### src/rtl/spi_slave_param.sv
// spi_slave_param: parameterised SPI slave.
// All SPI inputs are synchronised into clk and every decision is made from
// the synchronised copies and their delayed versions.
// Received words go out on rx_data with a valid/ack handshake. Transmit words
// come in through a one-deep holding register.
//
// Ports:
//   clk, rst_n            system clock (rising edge), async active-low reset
//   sclk, cs, mosi        SPI bus from the master (asynchronous to clk)
//   miso                  serial data out, 0 while deselected
//   rx_data, rx_valid     last complete word, and whether it is still unacknowledged
//   rx_ack                consumer acknowledge
//   rx_overrun            1-cycle pulse when an unacknowledged word is overwritten
//   tx_data, tx_load      word to transmit, and its write strobe
//   tx_ready              holding register empty
//   frame_err             1-cycle pulse when cs rises in the middle of a word
//   busy                  synchronised cs is low
//
// state  | meaning
// IDLE   | deselected; sclk edges are ignored, miso held at 0
// ACTIVE | selected; sample/shift edges move data through the shifters
module spi_slave_param #(
    parameter int DATA_W      = 8,
    parameter int CPOL        = 0,
    parameter int CPHA        = 0,
    parameter int MSB_FIRST   = 1,
    parameter int SYNC_STAGES = 2
) (
    input  logic              clk,
    input  logic              rst_n,
    input  logic              sclk,
    input  logic              cs,
    input  logic              mosi,
    output logic              miso,
    output logic [DATA_W-1:0] rx_data,
    output logic              rx_valid,
    input  logic              rx_ack,
    output logic              rx_overrun,
    input  logic [DATA_W-1:0] tx_data,
    input  logic              tx_load,
    output logic              tx_ready,
    output logic              frame_err,
    output logic              busy
);

    localparam int               CNT_W       = $clog2(DATA_W);
    localparam logic [CNT_W-1:0] LAST_CNT    = CNT_W'(DATA_W - 1);
    localparam logic             SCLK_IDLE   = (CPOL != 0);
    localparam logic             SAMPLE_RISE = (CPOL == CPHA);
    localparam logic             MSB_ORDER   = (MSB_FIRST != 0);

    typedef enum logic {IDLE, ACTIVE} state_t;

    state_t state, state_next;

    logic [SYNC_STAGES-1:0] sclk_sync, cs_sync, mosi_sync;
    logic sclk_s, cs_s, mosi_s, sclk_d, cs_d;
    logic sclk_rise, sclk_fall, sample_edge, shift_edge, cs_fall, cs_rise;
    logic active;

    logic [CNT_W-1:0]  bit_cnt, cnt_after;
    logic [DATA_W-1:0] rx_shift, rx_word;
    logic [DATA_W-1:0] hold_reg, tx_shift, tx_src;
    logic              hold_full, miso_q;
    logic              do_sample, last_bit, word_done, word_start, do_shift, frame_abort;

    function automatic logic first_bit(input logic [DATA_W-1:0] v);
        return MSB_ORDER ? v[DATA_W-1] : v[0];
    endfunction

    function automatic logic [DATA_W-1:0] advance(input logic [DATA_W-1:0] v);
        return MSB_ORDER ? {v[DATA_W-2:0], 1'b0} : {1'b0, v[DATA_W-1:1]};
    endfunction

    // Synchronisers reset to the bus idle levels so release of reset with
    // the bus idle produces no spurious edges.
    always_ff @(posedge clk or negedge rst_n) begin
        if (!rst_n) begin
            sclk_sync <= {SYNC_STAGES{SCLK_IDLE}};
            cs_sync   <= '1;
            mosi_sync <= '0;
            sclk_d    <= SCLK_IDLE;
            cs_d      <= 1'b1;
        end else begin
            sclk_sync <= {sclk_sync[SYNC_STAGES-2:0], sclk};
            cs_sync   <= {cs_sync[SYNC_STAGES-2:0], cs};
            mosi_sync <= {mosi_sync[SYNC_STAGES-2:0], mosi};
            sclk_d    <= sclk_s;
            cs_d      <= cs_s;
        end
    end

    assign sclk_s      = sclk_sync[SYNC_STAGES-1];
    assign cs_s        = cs_sync[SYNC_STAGES-1];
    assign mosi_s      = mosi_sync[SYNC_STAGES-1];
    assign sclk_rise   = sclk_s & ~sclk_d;
    assign sclk_fall   = ~sclk_s & sclk_d;
    assign sample_edge = SAMPLE_RISE ? sclk_rise : sclk_fall;
    assign shift_edge  = SAMPLE_RISE ? sclk_fall : sclk_rise;
    assign cs_fall     = ~cs_s & cs_d;
    assign cs_rise     = cs_s & ~cs_d;

    // FSM: state register
    always_ff @(posedge clk or negedge rst_n) begin
        if (!rst_n) state <= IDLE;
        else        state <= state_next;
    end

    // FSM: next state
    always_comb begin
        state_next = state;
        case (state)
            IDLE:    if (cs_fall) state_next = ACTIVE;
            ACTIVE:  if (cs_rise) state_next = IDLE;
            default: state_next = IDLE;
        endcase
    end

    // FSM: outputs
    always_comb begin
        active = 1'b0;
        miso   = 1'b0;
        busy   = ~cs_s;
        case (state)
            ACTIVE: begin
                active = 1'b1;
                miso   = miso_q & ~cs_s;
            end
            default: ;
        endcase
    end

    assign do_sample = active & sample_edge;
    assign last_bit  = (bit_cnt == LAST_CNT);
    assign word_done = do_sample & last_bit;
    assign rx_word   = MSB_ORDER ? {rx_shift[DATA_W-2:0], mosi_s}
                                 : {mosi_s, rx_shift[DATA_W-1:1]};
    assign cnt_after = do_sample ? (last_bit ? '0 : bit_cnt + CNT_W'(1)) : bit_cnt;

    // A final sample landing together with the cs rise completes the word,
    // so the abort decision looks at the count after this cycle's sample.
    assign frame_abort = active & cs_rise & (cnt_after != '0);

    // Word start: cs fall, or counter wrap while the frame is still selected.
    assign word_start = (~active & cs_fall) | (word_done & ~cs_s);

    // With CPHA=0 the first bit is presented at word start, so the shift
    // edge that follows the last sample of a word (count already wrapped)
    // must not advance the new word.
    assign do_shift = active & shift_edge & ((CPHA != 0) | (bit_cnt != '0));
    assign tx_src   = hold_full ? hold_reg : '0;
    assign tx_ready = ~hold_full;

    always_ff @(posedge clk or negedge rst_n) begin
        if (!rst_n) begin
            bit_cnt    <= '0;
            rx_shift   <= '0;
            rx_data    <= '0;
            rx_valid   <= 1'b0;
            rx_overrun <= 1'b0;
            frame_err  <= 1'b0;
        end else begin
            bit_cnt    <= active ? cnt_after : '0;
            rx_overrun <= 1'b0;
            frame_err  <= frame_abort;
            if (do_sample) rx_shift <= rx_word;
            if (word_done) begin
                rx_data    <= rx_word;
                rx_valid   <= 1'b1;
                rx_overrun <= rx_valid & ~rx_ack;
            end else if (rx_ack) begin
                rx_valid <= 1'b0;
            end
        end
    end

    always_ff @(posedge clk or negedge rst_n) begin
        if (!rst_n) begin
            hold_reg  <= '0;
            hold_full <= 1'b0;
            tx_shift  <= '0;
            miso_q    <= 1'b0;
        end else begin
            if (word_start) begin
                hold_full <= 1'b0;
                if (CPHA == 0) begin
                    miso_q   <= first_bit(tx_src);
                    tx_shift <= advance(tx_src);
                end else begin
                    tx_shift <= tx_src;
                end
            end else if (do_shift) begin
                miso_q   <= first_bit(tx_shift);
                tx_shift <= advance(tx_shift);
            end
            // A load accepted in a word-start cycle refills the register
            // after the (empty) transfer, so it goes out in the next word.
            if (tx_load && !hold_full) begin
                hold_reg  <= tx_data;
                hold_full <= 1'b1;
            end
        end
    end

endmodule

### config.mk
export PLATFORM = asap7
export DESIGN_NAME = spi_slave_param
export DESIGN_NICKNAME = d
export VERILOG_FILES = /design/src/rtl/spi_slave_param.sv
export SDC_FILE = /design/constraint.sdc
export NUM_CORES = 1
export LEC_CHECK = 0
export BUFFER_PORTS_ARGS = -buffer_cell BUFx2_ASAP7_75t_R
export CAP_MARGIN = 20
export CORE_MARGIN = 1.5
export CORE_UTILIZATION = 58
export CORNER = BC
export CTS_CLUSTER_SIZE = 12
export DETAILED_ROUTE_END_ITERATION = 16
export GPL_ROUTABILITY_DRIVEN = 0
export PLACE_DENSITY = 0.9
export SYNTH_ARGS = -nofsm -noshare
export SYNTH_HDL_FRONTEND = slang
export SYNTH_SLANG_ARGS = --single-unit
### constraint.sdc
# times in ps, capacitances in fF
create_clock -name clk -period 230 [get_ports clk]
set_clock_uncertainty 10 [all_clocks]
set_input_delay 0 -clock clk [delete_from_list [all_inputs] [get_ports clk]]
set_output_delay 0 -clock clk [all_outputs]
set_load 0.5 [all_outputs]
Word level (Yosys, flattened, before mapping)
Index checks and enable logic that the tools add are counted.
Widths: inputs -> output; s select.
{"block": "totals", "reg_bits": 48, "latchBits": 0, "ram_bits": 0, "mem_bits_ro": 0, "in_bits": 15, "output_inout_bits": 14, "wordCells": 66, "mem_count": 0}
{"block": "classes", "addsub": 1, "mul": 0, "div_mod_pow": 0, "order_cmp": 0, "n_eq_ne": 1, "n_shift": 0, "n_mux": 18, "bitwise": 23, "reduce_logical": 7}
{"operator": "$mux 8", "n": 3}
{"operator": "$and 1x1->1", "n": 14}
{"operator": "$mux 1", "n": 11}
{"operator": "$mux 3", "n": 3}
{"operator": "$not 1->1", "n": 8}
{"operator": "$reduce_bool 2->1", "n": 3}
{"operator": "$reduce_bool 3->1", "n": 2}
{"operator": "$add 3x1->3 const B", "n": 1}
{"operator": "$eq 3x3->1 const B", "n": 1}
{"operator": "$pmux 1 s2", "n": 1}
{"operator": "$logic_and 1x1->1", "n": 1}
{"operator": "$logic_not 1->1", "n": 1}
{"operator": "$or 1x1->1", "n": 1}

Logic depth before layout (Yosys ltp)
Gate-level depths: netlist (run 1).
{"block": "depth", "depth_word": 8, "mapped_depth": 6, "mapped_depth_nobuf": 4}

Least setup slack after synthesis (run 1)
No wires, ideal clock.
{"block": "synth_timing", "kind": "register to register", "from": "reg state", "to": "reg tx_shift[1]", "setup_ps": 15.3, "t_arrival_ps": 153.8, "setup_slack_ps": 50.9, "path_stages_with_launch": 6, "n_path_buf": 1, "synth_period_minus_slack_ps": 179.1, "path_cell_list": "DFFASRHQNx1 -> NOR2x2 -> AO32x1 -> BUFx6f -> AO221x1 -> OAI21x1"}
{"block": "synth_between", "elab_chain_cells": 6, "elab_cells_between_ends": 11}
{"element": "start, declared", "line_no": "54", "rtl": "state_t state, state_next;"}
{"element": "start signal, assigned", "line_no": "106", "rtl": "else state <= state_next;"}
{"element": "$mux 1 (*)", "line_no": "124", "rtl": "case (state)"}
{"element": "$and 1x1->1", "line_no": "133", "rtl": "assign do_sample = active & sample_edge;"}
{"element": "$and 1x1->1", "line_no": "135", "rtl": "assign word_done = do_sample & last_bit;"}
{"element": "$and 1x1->1", "line_no": "145", "rtl": "assign word_start = (~active & cs_fall) | (word_done & ~cs_s);"}
{"element": "$or 1x1->1", "line_no": "145"}
{"element": "$mux 8 or $reduce_bool 2->1 (tied branches)"}
{"element": "end signal, assigned", "line_no": "188", "rtl": "tx_shift <= advance(tx_src);"}
{"element": "end signal, assigned", "line_no": "190", "rtl": "tx_shift <= tx_src;"}
{"element": "end signal, assigned", "line_no": "194", "rtl": "tx_shift <= advance(tx_shift);"}
{"element": "end, declared", "line_no": "63", "rtl": "logic [DATA_W-1:0] hold_reg, tx_shift, tx_src;"}
Every way passes the cells marked *; elsewhere a longest branch is shown, timed or not.
A chain may end at the register's enable or synchronous reset.

Worst setup path after layout (run 1)
{"block": "layout_timing", "from": "reg hold_full", "to": "reg hold_reg[6]"}
{"block": "layout_between", "elab_chain_cells": 2}
{"element": "start, declared", "line_no": "64", "rtl": "logic hold_full, miso_q;"}
{"element": "start signal, assigned", "line_no": "180", "rtl": "hold_full <= 1'b0;"}
{"element": "start signal, assigned", "line_no": "185", "rtl": "hold_full <= 1'b0;"}
{"element": "start signal, assigned", "line_no": "200", "rtl": "hold_full <= 1'b1;"}
{"element": "$logic_not 1->1", "line_no": "198", "rtl": "if (tx_load && !hold_full) begin"}
{"element": "$logic_and 1x1->1", "line_no": "198"}
{"element": "end signal, assigned", "line_no": "199", "rtl": "hold_reg <= tx_data;"}
{"element": "end, declared", "line_no": "63"}
Every way passes these cells.

==> impl_metrics.toml, run 1 <==
[placed_design]
dpl_cell_area_sq_um = 36.0
place_hpwl_um = 371
numPortBuffers = 28

[sta]
finalHoldViolCount = 0
rsz0062_at_grt = "false"
drv_slew = 0
min_period_ps = 205
worst_pin_slew_ps = 115
finalSetupViolCount = 0
tns_ps = 0
slew_headroom_pct = 64.1
fmax_mhz = 4880
finalCritPeriodShare_pct = 89.0

[route]
wl_m4_um = 94
wirelength_m2_um = 191
vias_per_cell = 6.19
drc = 0
drtIter0Drc = 55
ant_nets = 0
wirelength_um = 666
dr_wl_m3_um = 363
post_drt_wl_per_cell_um = 1.80
vias = 2298
firstDrtPassIters = 4

[clock_network]
insertion_delay_ps = 43
clockBufferDepth = 2
h-tree-depth = 2
cts-hold-fix-buffers = 59
cts.sinks = 47
path_clk_slew_ps = 31
cts_resized = 0
cts_tree = "built"
cts_setup_buffers = 0
cts.root.buffer_cell = "BUFx2"
cts_made_buffers = 5

[global_routing]
gr-total-overflow = 0
grt_pass1_vias = 2149
grt_max_degree = 29
grt_pass1_wl_mm = 1.08
grtUsageTotal_pct = 7.93

[cells_and_area]
drive_gt1_share_pct = 42.3
design_area_sq_um = 40.9
area_delta_synth_final_pct = 30.9
final_nets = 333
n_fill_cell = 188
final_cell_mix = "BUFx2 (93), DFFASRHQNx1 (47), TIEHIx1 (47)"
antennaDiodeCount = 0
final_common_cell = "BUFx2"

[power_and_ir_drop]
p_leak_nw = 18.6
irDropWorstVdd_uv = 5580
powerDensity_nw_per_um2 = 21000

[yosys]
synth_area_sq_um = 31.2
syn_inst = 183
yosys_warnings = 1
ys_ff_latch = 47
syn_avg_cell_area_sq_um = 0.171
ys_seq_area_share_pct = 57.1
synth.distinct_cells = 31

[die]
die_h_um = 10.3
pin_count = 29
num_rows = 26
die_w_um = 10.3
coreArea_sq_um = 51.2
start_util_pct = 61.0
die_area_sq_um = 107

[setup_path]
crit_path_end_kind = "flop"
cp_max_fo = 17
arrival_ps = 224
start_kind = "flop"
critical_path.slowest_cell = "DFFASRHQNx1"
crit_chain = "NAND2x1, OA21x2, BUFx2"
crit_required_ps = 250
critPathMaxStageDelay_ps = 68
critPathKind = "reg2reg"

[status]
outcome = "finished clean"

[flow_run]
maxCapViolCount = 0

[min_path]
hold_path_class = "in2reg"
[layer usage]
| layer | share of wire (%) | track usage (%) |
|---|---|---|
| M6 | 0 | 0 |
| M4 | 14 | 3.53 |
| M2 | 29 | 15.4 |
| M3 | 55 | 17.3 |
| M7 | 0 | 0 |
| M5 | 2.6 | 2.19 |
[path summary, 6_finish.rpt]
kind	startpoint	endpoint	slack (ps)	depth (start not counted)
worst max-delay path	hold_full	hold_reg[6]	25	3
worst min-delay path	mosi	mosi_sync[0]	5	6
worst max register to register	hold_full	hold_reg[6]	25	3
worst min register to register	sclk_sync[0]	sclk_sync[1]	22	1
max in group asynchronous	rst_n	cs_d	153	5
min in group asynchronous	rst_n	rx_shift[3]	6	6
[logic make-up after synthesis]
logic type | count (synthesis) | share of synthesized area (%)
DFF | 47 | 57.1
other | 1 | 0.140
adders and majority gates | 1 | 0.420
and+or+nand+nor | 56 | 17.8
buffers and inverters | 31 | 6.96
AOI/OAI and AO/OA | 45 | 16.5
xor gates and xnor gates | 2 | 1.03
[final cells by class]
class | count | area (sq um) | area share (%)
Clock buffer | 6 | 0.437 | 1.07
Clock inverter | 2 | 0.146 | 0.357
Inverter | 21 | 0.919 | 2.25
Multi-Input combinational cell | 104 | 11.2 | 27.4
Sequential cell | 47 | 17.8 | 43.6
Tap cell | 52 | 1.52 | 3.71
Tie cell | 47 | 2.06 | 5.03
Timing Repair Buffer | 92 | 6.78 | 16.6
[cell usage after synthesis]
library cell  number  area, sq um
DFFASRHQNx1       47         17.8
INVx1             21        0.919
NAND2x1           18         1.57
OA21x2            16         1.63
AND3x1            12         1.05
OAI21x1            9         1.05
AO221x1            8         1.17
OR2x2              8        0.700
AND4x1             7        0.714
AOI21x1            7        0.816
AO21x1             3        0.262
BUFx6f             3        0.437
AND2x2             2        0.175
BUFx2              2        0.146
BUFx3              2        0.175
NOR2x2             2        0.292
XOR2x2             2        0.321
AND3x2             1        0.102
AO32x1             1        0.117
BUFx12f            1        0.262
BUFx4f             1        0.117
BUFx5              1        0.117
MAJx2              1        0.131
NAND2x2            1        0.146
NAND3x1            1        0.160
NAND3x2            1        0.292
NOR3x1             1        0.160
OA211x2            1        0.117
OR3x1              1       0.0875
OR5x1              1        0.117
TIEHIx1            1       0.0437
[worst max-delay path: cells and delay by family (launching register included)]
kind | cells | cell delay [ps]
AO/OA/AOI/OAI | 1 | 30
flip-flops | 1 | 68
buffers and inverters | 1 | 14
AND/OR/NAND/NOR | 1 | 67
[through the flow]
stage	hold slack, ps	total power [mW]	cells	setup slack [ps]	util, %
global route	4.04	0.881	371	21.6	79.8
global placement	-8.96	0.658	304	40.5	70.3
CTS	3.58	0.843	371	31.3	79.8
finish	5.26	0.857	371	25.2	79.8
floorplan	-35.8	0.632	229	50.9	-
detailed placement	-8.88	0.665	304	35.3	70.3
[report_power, final]
group / internal, mW / switching (mW)
registers: 0.360 / 0.0729
logic: 0.159 / 0.125
clock network: 0.0402 / 0.100
Note: power is estimated with default switching activity, not from simulation.
==> inputs of run 2 (changes only) <==
--- a/config.mk
+++ b/config.mk
@@ -5,7 +5,7 @@
 export SDC_FILE = /design/constraint.sdc
 export NUM_CORES = 1
 export LEC_CHECK = 0
-export BUFFER_PORTS_ARGS = -buffer_cell BUFx2_ASAP7_75t_R
+export BUFFER_PORTS_ARGS = -buffer_cell BUFx4_ASAP7_75t_R
 export CAP_MARGIN = 20
 export CORE_MARGIN = 1.5
 export CORE_UTILIZATION = 58
==> impl_metrics.toml, run 2 (same netlist as run 1, synthesis figures left out) <==
[clock_network]
cts_made_buffers = 5
h-tree-depth = 2
cts_tree = "built"
insertion_delay_ps = 43
cts_resized = 0
cts.sinks = 47
cts.root.buffer_cell = "BUFx2"
path_clk_slew_ps = 34
clockBufferDepth = 2

[sta]
worst_pin_slew_ps = 156
finalWorstSetupSlack_ps = 25.5
min_period_ps = 205
rsz0062_at_grt = "false"
fmax_mhz = 4890
finalHoldViolCount = 0
slew_headroom_pct = 51.3
finalCritPeriodShare_pct = 88.9
finalSetupViolCount = 0
drv_slew = 0
tns_ps = 0

[die]
die_w_um = 10.3
start_util_pct = 61.0
coreArea_sq_um = 51.2
num_rows = 26
die_area_sq_um = 107
pin_count = 29
die_h_um = 10.3

[setup_path]
crit_chain = "NAND2x1, OA21x2, BUFx2"
timing.rr.end = "hold_reg[6]"
r2r_slack_ps = 25
arrival_ps = 225
worstRegToRegCells = 3
critPathMaxStageDelay_ps = 69
crit_required_ps = 251
critPathKind = "reg2reg"
start_kind = "flop"
r2r-start = "hold_full"
cp_max_fo = 17
crit_path_end_kind = "flop"
critical_path.slowest_cell = "DFFASRHQNx1"
worst-path-buf-inv = 1
critPathTopFamily = "flip-flops"

[placed_design]
place_ws_ps = 38.1
dp_cells = 303
place_hpwl_um = 349
numPortBuffers = 28

[min_path]
hold_path_class = "in2reg"
hold_start = "tx_data[6]"
hold_depth = 5
min_to = "hold_reg[6]"

[power_and_ir_drop]
p_leak_nw = 19.6
irDropWorstVdd_uv = 5510
total_power_mw = 0.890
powerDensity_nw_per_um2 = 21500

[status]
outcome = "finished clean"

[cells_and_area]
utilization_pct = 81.1
n_fill_cell = 194
drive_gt1_share_pct = 41.4
final_common_cell = "BUFx2"
area_delta_synth_final_pct = 32.9
fin_cells = 366
final_nets = 328
final_cell_mix = "BUFx2 (60), DFFASRHQNx1 (47), TIEHIx1 (47)"
antennaDiodeCount = 0

[global_routing]
gr-total-overflow = 0
grt_max_degree = 48
grt_pass1_vias = 2059
grt_pass1_wl_um = 994
grtUsageTotal_pct = 7.10

[route]
drc = 0
post_drt_wl_per_cell_um = 1.69
firstDrtPassIters = 4
drtIter0Drc = 43
wirelength_um = 617
vias = 2309
ant_nets = 0
vias_per_cell = 6.31

[flow_run]
maxCapViolCount = 0
run 2: changes by cell type in the layout (fill, tap and decap cells not counted):
cell    previous run  this run
BUFx4              0        28
INVx3              2         0
BUFx3              5         4
BUFx2             93        60
INVx4              0         2
BUFx12             0         1
run 2: how the worst max path moves through the flow:
stage,startpoint,slack (ps),depth (start not counted),to
after floorplan,state,51,5,tx_shift[1]
after global placement,state,41,4,tx_shift[1]
after detailed placement,state,38,4,tx_shift[1]
after CTS,hold_full,30,3,hold_reg[6]
after global routing,hold_full,22,3,hold_reg[6]
final,hold_full,25,3,hold_reg[6]
run 2: per-layer routing:
metal  vias to the layer above  global-route usage (%)  wire length (um)
M5                           0                    1.88                17
M2                        1269                    14.7               187
M7                           -                       0                 0
M3                         188                    15.0               333
M6                           0                       0                 0
M1                         827                       -                 -
M4                          25                    2.86                79
run 2: metrics by stage:
step / instance area (sq um) / hold WS [ps]
after CTS: 41.3 / 0.00633
after floorplan: 33.2 / -35.8
final: 41.5 / 0.833
after detailed placement: 36.7 / -3.71
after global routing: 41.5 / -0.398
after global placement: 36.7 / -3.76
run 2: worst min-delay path, cell delays in order:
cell,delay [ps]
BUFx2,10
BUFx4,17
BUFx2,13
OA21x2,16
BUFx2,12
run 2: repair_timing:
item | in CTS | in global routing
hold buffers | 53 | 2
setup buffers | 0 | 0
endpoints found under the hold margin | 61 | 3
run 2: area by class of cell:
type / instances / area [sq um] / share of cell area (%)
multi-input combinational: 104 / 11.2 / 27.0
inverter: 21 / 0.919 / 2.21
clock buffer: 6 / 0.598 / 1.44
clock inverter: 2 / 0.175 / 0.422
tie: 47 / 2.06 / 4.96
sequential: 47 / 17.8 / 43.0
timing repair buffer: 87 / 7.22 / 17.4
tap: 52 / 1.52 / 3.66
run 2: power by group:
| group | internal [mW] | switching, mW | total, mW |
|---|---|---|---|
| combinational | 0.164 | 0.123 | 0.287 |
| clock | 0.0655 | 0.106 | 0.171 |
| sequential | 0.361 | 0.0712 | 0.432 |
==> inputs of run 3 (changes only) <==
--- a/config.mk
+++ b/config.mk
@@ -5,6 +5,7 @@
 export SDC_FILE = /design/constraint.sdc
 export NUM_CORES = 1
 export LEC_CHECK = 0
+export ABC_AREA = 1
 export BUFFER_PORTS_ARGS = -buffer_cell BUFx4_ASAP7_75t_R
 export CAP_MARGIN = 20
 export CORE_MARGIN = 1.5
@@ -13,6 +14,7 @@
 export CTS_CLUSTER_SIZE = 12
 export DETAILED_ROUTE_END_ITERATION = 16
 export GPL_ROUTABILITY_DRIVEN = 0
+export HOLD_SLACK_MARGIN = 3.0
 export PLACE_DENSITY = 0.9
 export SYNTH_ARGS = -nofsm -noshare
 export SYNTH_HDL_FRONTEND = slang
==> impl_metrics.toml, run 3 <==
[setup_path]
critPathKind = "reg2reg"
cp_max_fo = 18
crit_path_end_kind = "flop"
r2r_slack_ps = 12
crit_required_ps = 251
start_kind = "flop"
arrival_ps = 239

[power_and_ir_drop]
powerDensity_nw_per_um2 = 19500
p_int_mw = 0.562
netSwitchingPower_mw = 0.288
clkPwrFrac_pct = 19.3
seq_power_share_pct = 47.5
p_comb_share_pct = 33.2
irDropWorstVdd_uv = 5270
p_leak_nw = 20.7
total_power_mw = 0.849
switching_share_pct = 33.9

[sta]
finalCritPeriodShare_pct = 95.0
rsz0062_at_grt = "false"
finalHoldViolCount = 0
min_period_ps = 218
tns_ps = 0
fmax_mhz = 4580
finalWorstSetupSlack_ps = 11.6
slew_headroom_pct = 44.9
worst_pin_slew_ps = 176
drv_slew = 0
finalSetupViolCount = 0

[route]
post_drt_wl_per_cell_um = 1.56
ant_nets = 0
drc = 0
drtIter0Drc = 62
vias = 2305
wirelength_um = 630
vias_per_cell = 5.72
firstDrtPassIters = 3

[clock_network]
insertion_delay_ps = 41
h-tree-depth = 2
path_clk_slew_ps = 29
cts_tree = "built"
cts_resized = 0
cts.root.buffer_cell = "BUFx2"
cts.sinks = 47
clockBufferDepth = 2
cts_made_buffers = 5

[global_routing]
grt_pass1_vias = 2244
gr-total-overflow = 0
grt_max_degree = 48
grt_pass1_wl_mm = 1.07
grtUsageTotal_pct = 7.41

[min_path]
hold_path_class = "in2reg"

[yosys]
yosys_warnings = 1
synth-main-ff-cell = "DFFASRHQNx1"
synth.distinct_cells = 25
syn_avg_cell_area_sq_um = 0.152
synth_area_leaders = "DFFASRHQNx1 (54%), NOR2x1 (7.5%), AO21x1 (5.9%), NAND2x1 (5.6%), AOI21x1 (5.0%)"
yosysMostFrequentCell = "DFFASRHQNx1"
yosys.area.top_type = "DFFASRHQNx1"
synth_area_sq_um = 32.8
synth_top_area_share_pct = 54.4
synth_common_cells = "DFFASRHQNx1 (47), INVx1 (30), NOR2x1 (28), AO21x1 (22), NAND2x1 (21)"
ys_seq_area_share_pct = 54.4
syn_inst = 216
async_flop_share_pct = 100
ys_ff_latch = 47

[cells_and_area]
final_common_cell = "BUFx2"
fin_cells = 403
antennaDiodeCount = 0
utilization_pct = 80.2
final_nets = 363
final_cell_mix = "BUFx2 (63), DFFASRHQNx1 (47), TIEHIx1 (47)"
drive_gt1_share_pct = 34.4
area_delta_synth_final_pct = 33.1

[placed_design]
numPortBuffers = 28
dp_cells = 339
place_ws_ps = 25.2
place_hpwl_um = 372

[die]
coreArea_sq_um = 54.3
pin_count = 29
die_w_um = 10.5
die_area_sq_um = 111
num_rows = 27
die_h_um = 10.5
start_util_pct = 60.3

[flow_run]
maxCapViolCount = 0

[status]
outcome = "finished clean"
## run 3: path summary, 6_finish.rpt
kind	endpoint	startpoint	cells after the start
setup / recovery	rx_overrun	state	5
hold / removal	hold_full	tx_load	4
setup reg to reg	rx_overrun	state	5
hold reg to reg	mosi_sync[1]	mosi_sync[0]	1
max in group asynchronous	cs_sync[1]	rst_n	4
min in group asynchronous	rx_data[5]	rst_n	4
## run 3: cells by family (layout without fill, tap and decap cells)
| logic type | count (synthesis) | in the layout | synth area share, % |
|---|---|---|---|
| and+or+nand+nor | 85 | 85 | 25.2 |
| DFF | 47 | 47 | 54.4 |
| buffers and inverters | 41 | 128 | 6.94 |
| AOI/OAI and AO/OA | 39 | 39 | 11.9 |
| xor gates and xnor gates | 2 | 2 | 0.979 |
| adders and majority gates | 1 | 1 | 0.401 |
| other | 1 | 47 | 0.134 |
## run 3: timing repair
action / CTS / global route
endpoints found under the hold margin: 61 / 5
endpoints found under the setup margin: 0 / 0
hold buffers: 54 / 2
setup buffers: 0 / 0
## run 3: layer usage
| metal | vias up | routed length (um) | GRT usage, % |
|---|---|---|---|
| M1 | 879 | - | - |
| M7 | - | 0 | 0 |
| M6 | 0 | 0 | 0 |
| M2 | 1249 | 225 | 16.5 |
| M5 | 0 | 20 | 2.34 |
| M4 | 18 | 60 | 2.12 |
| M3 | 159 | 324 | 15.1 |
## run 3: cell type report
| cell class | count | area, sq um |
|---|---|---|
| Inverter | 33 | 1.57 |
| Fill cell | 190 | 10.7 |
| Tap cell | 54 | 1.57 |
| Timing Repair Buffer | 87 | 7.20 |
| Tie cell | 47 | 2.06 |
| Clock buffer | 8 | 0.744 |
| Multi-Input combinational cell | 127 | 12.6 |
| Sequential cell | 47 | 17.8 |
## run 3: power groups by stage
stage | Sequential (mW) | Clock (mW) | Combinational [mW]
finish | 0.404 | 0.164 | 0.282
detailed placement | 0.408 | 0 | 0.229
floorplan | 0.394 | 0 | 0.205
global route | 0.408 | 0.174 | 0.293
CTS | 0.401 | 0.162 | 0.274
global placement | 0.408 | 0 | 0.224
## run 3: worst max-delay path, cell delays in order (launching register included)
cell and delay [ps]:
DFFASRHQNx1 69, NOR3x1 40, NAND2x2 37, INVx1 17, AND3x1 20, BUFx2 13
## run 3: metrics by stage
stage	instance area [sq um]	hold WS (ps)
after CTS	43.4	3.15
after floorplan	34.8	-35.8
final	43.6	6.71
after global placement	38.8	-3.76
after global routing	43.6	5.73
after detailed placement	38.8	-3.71
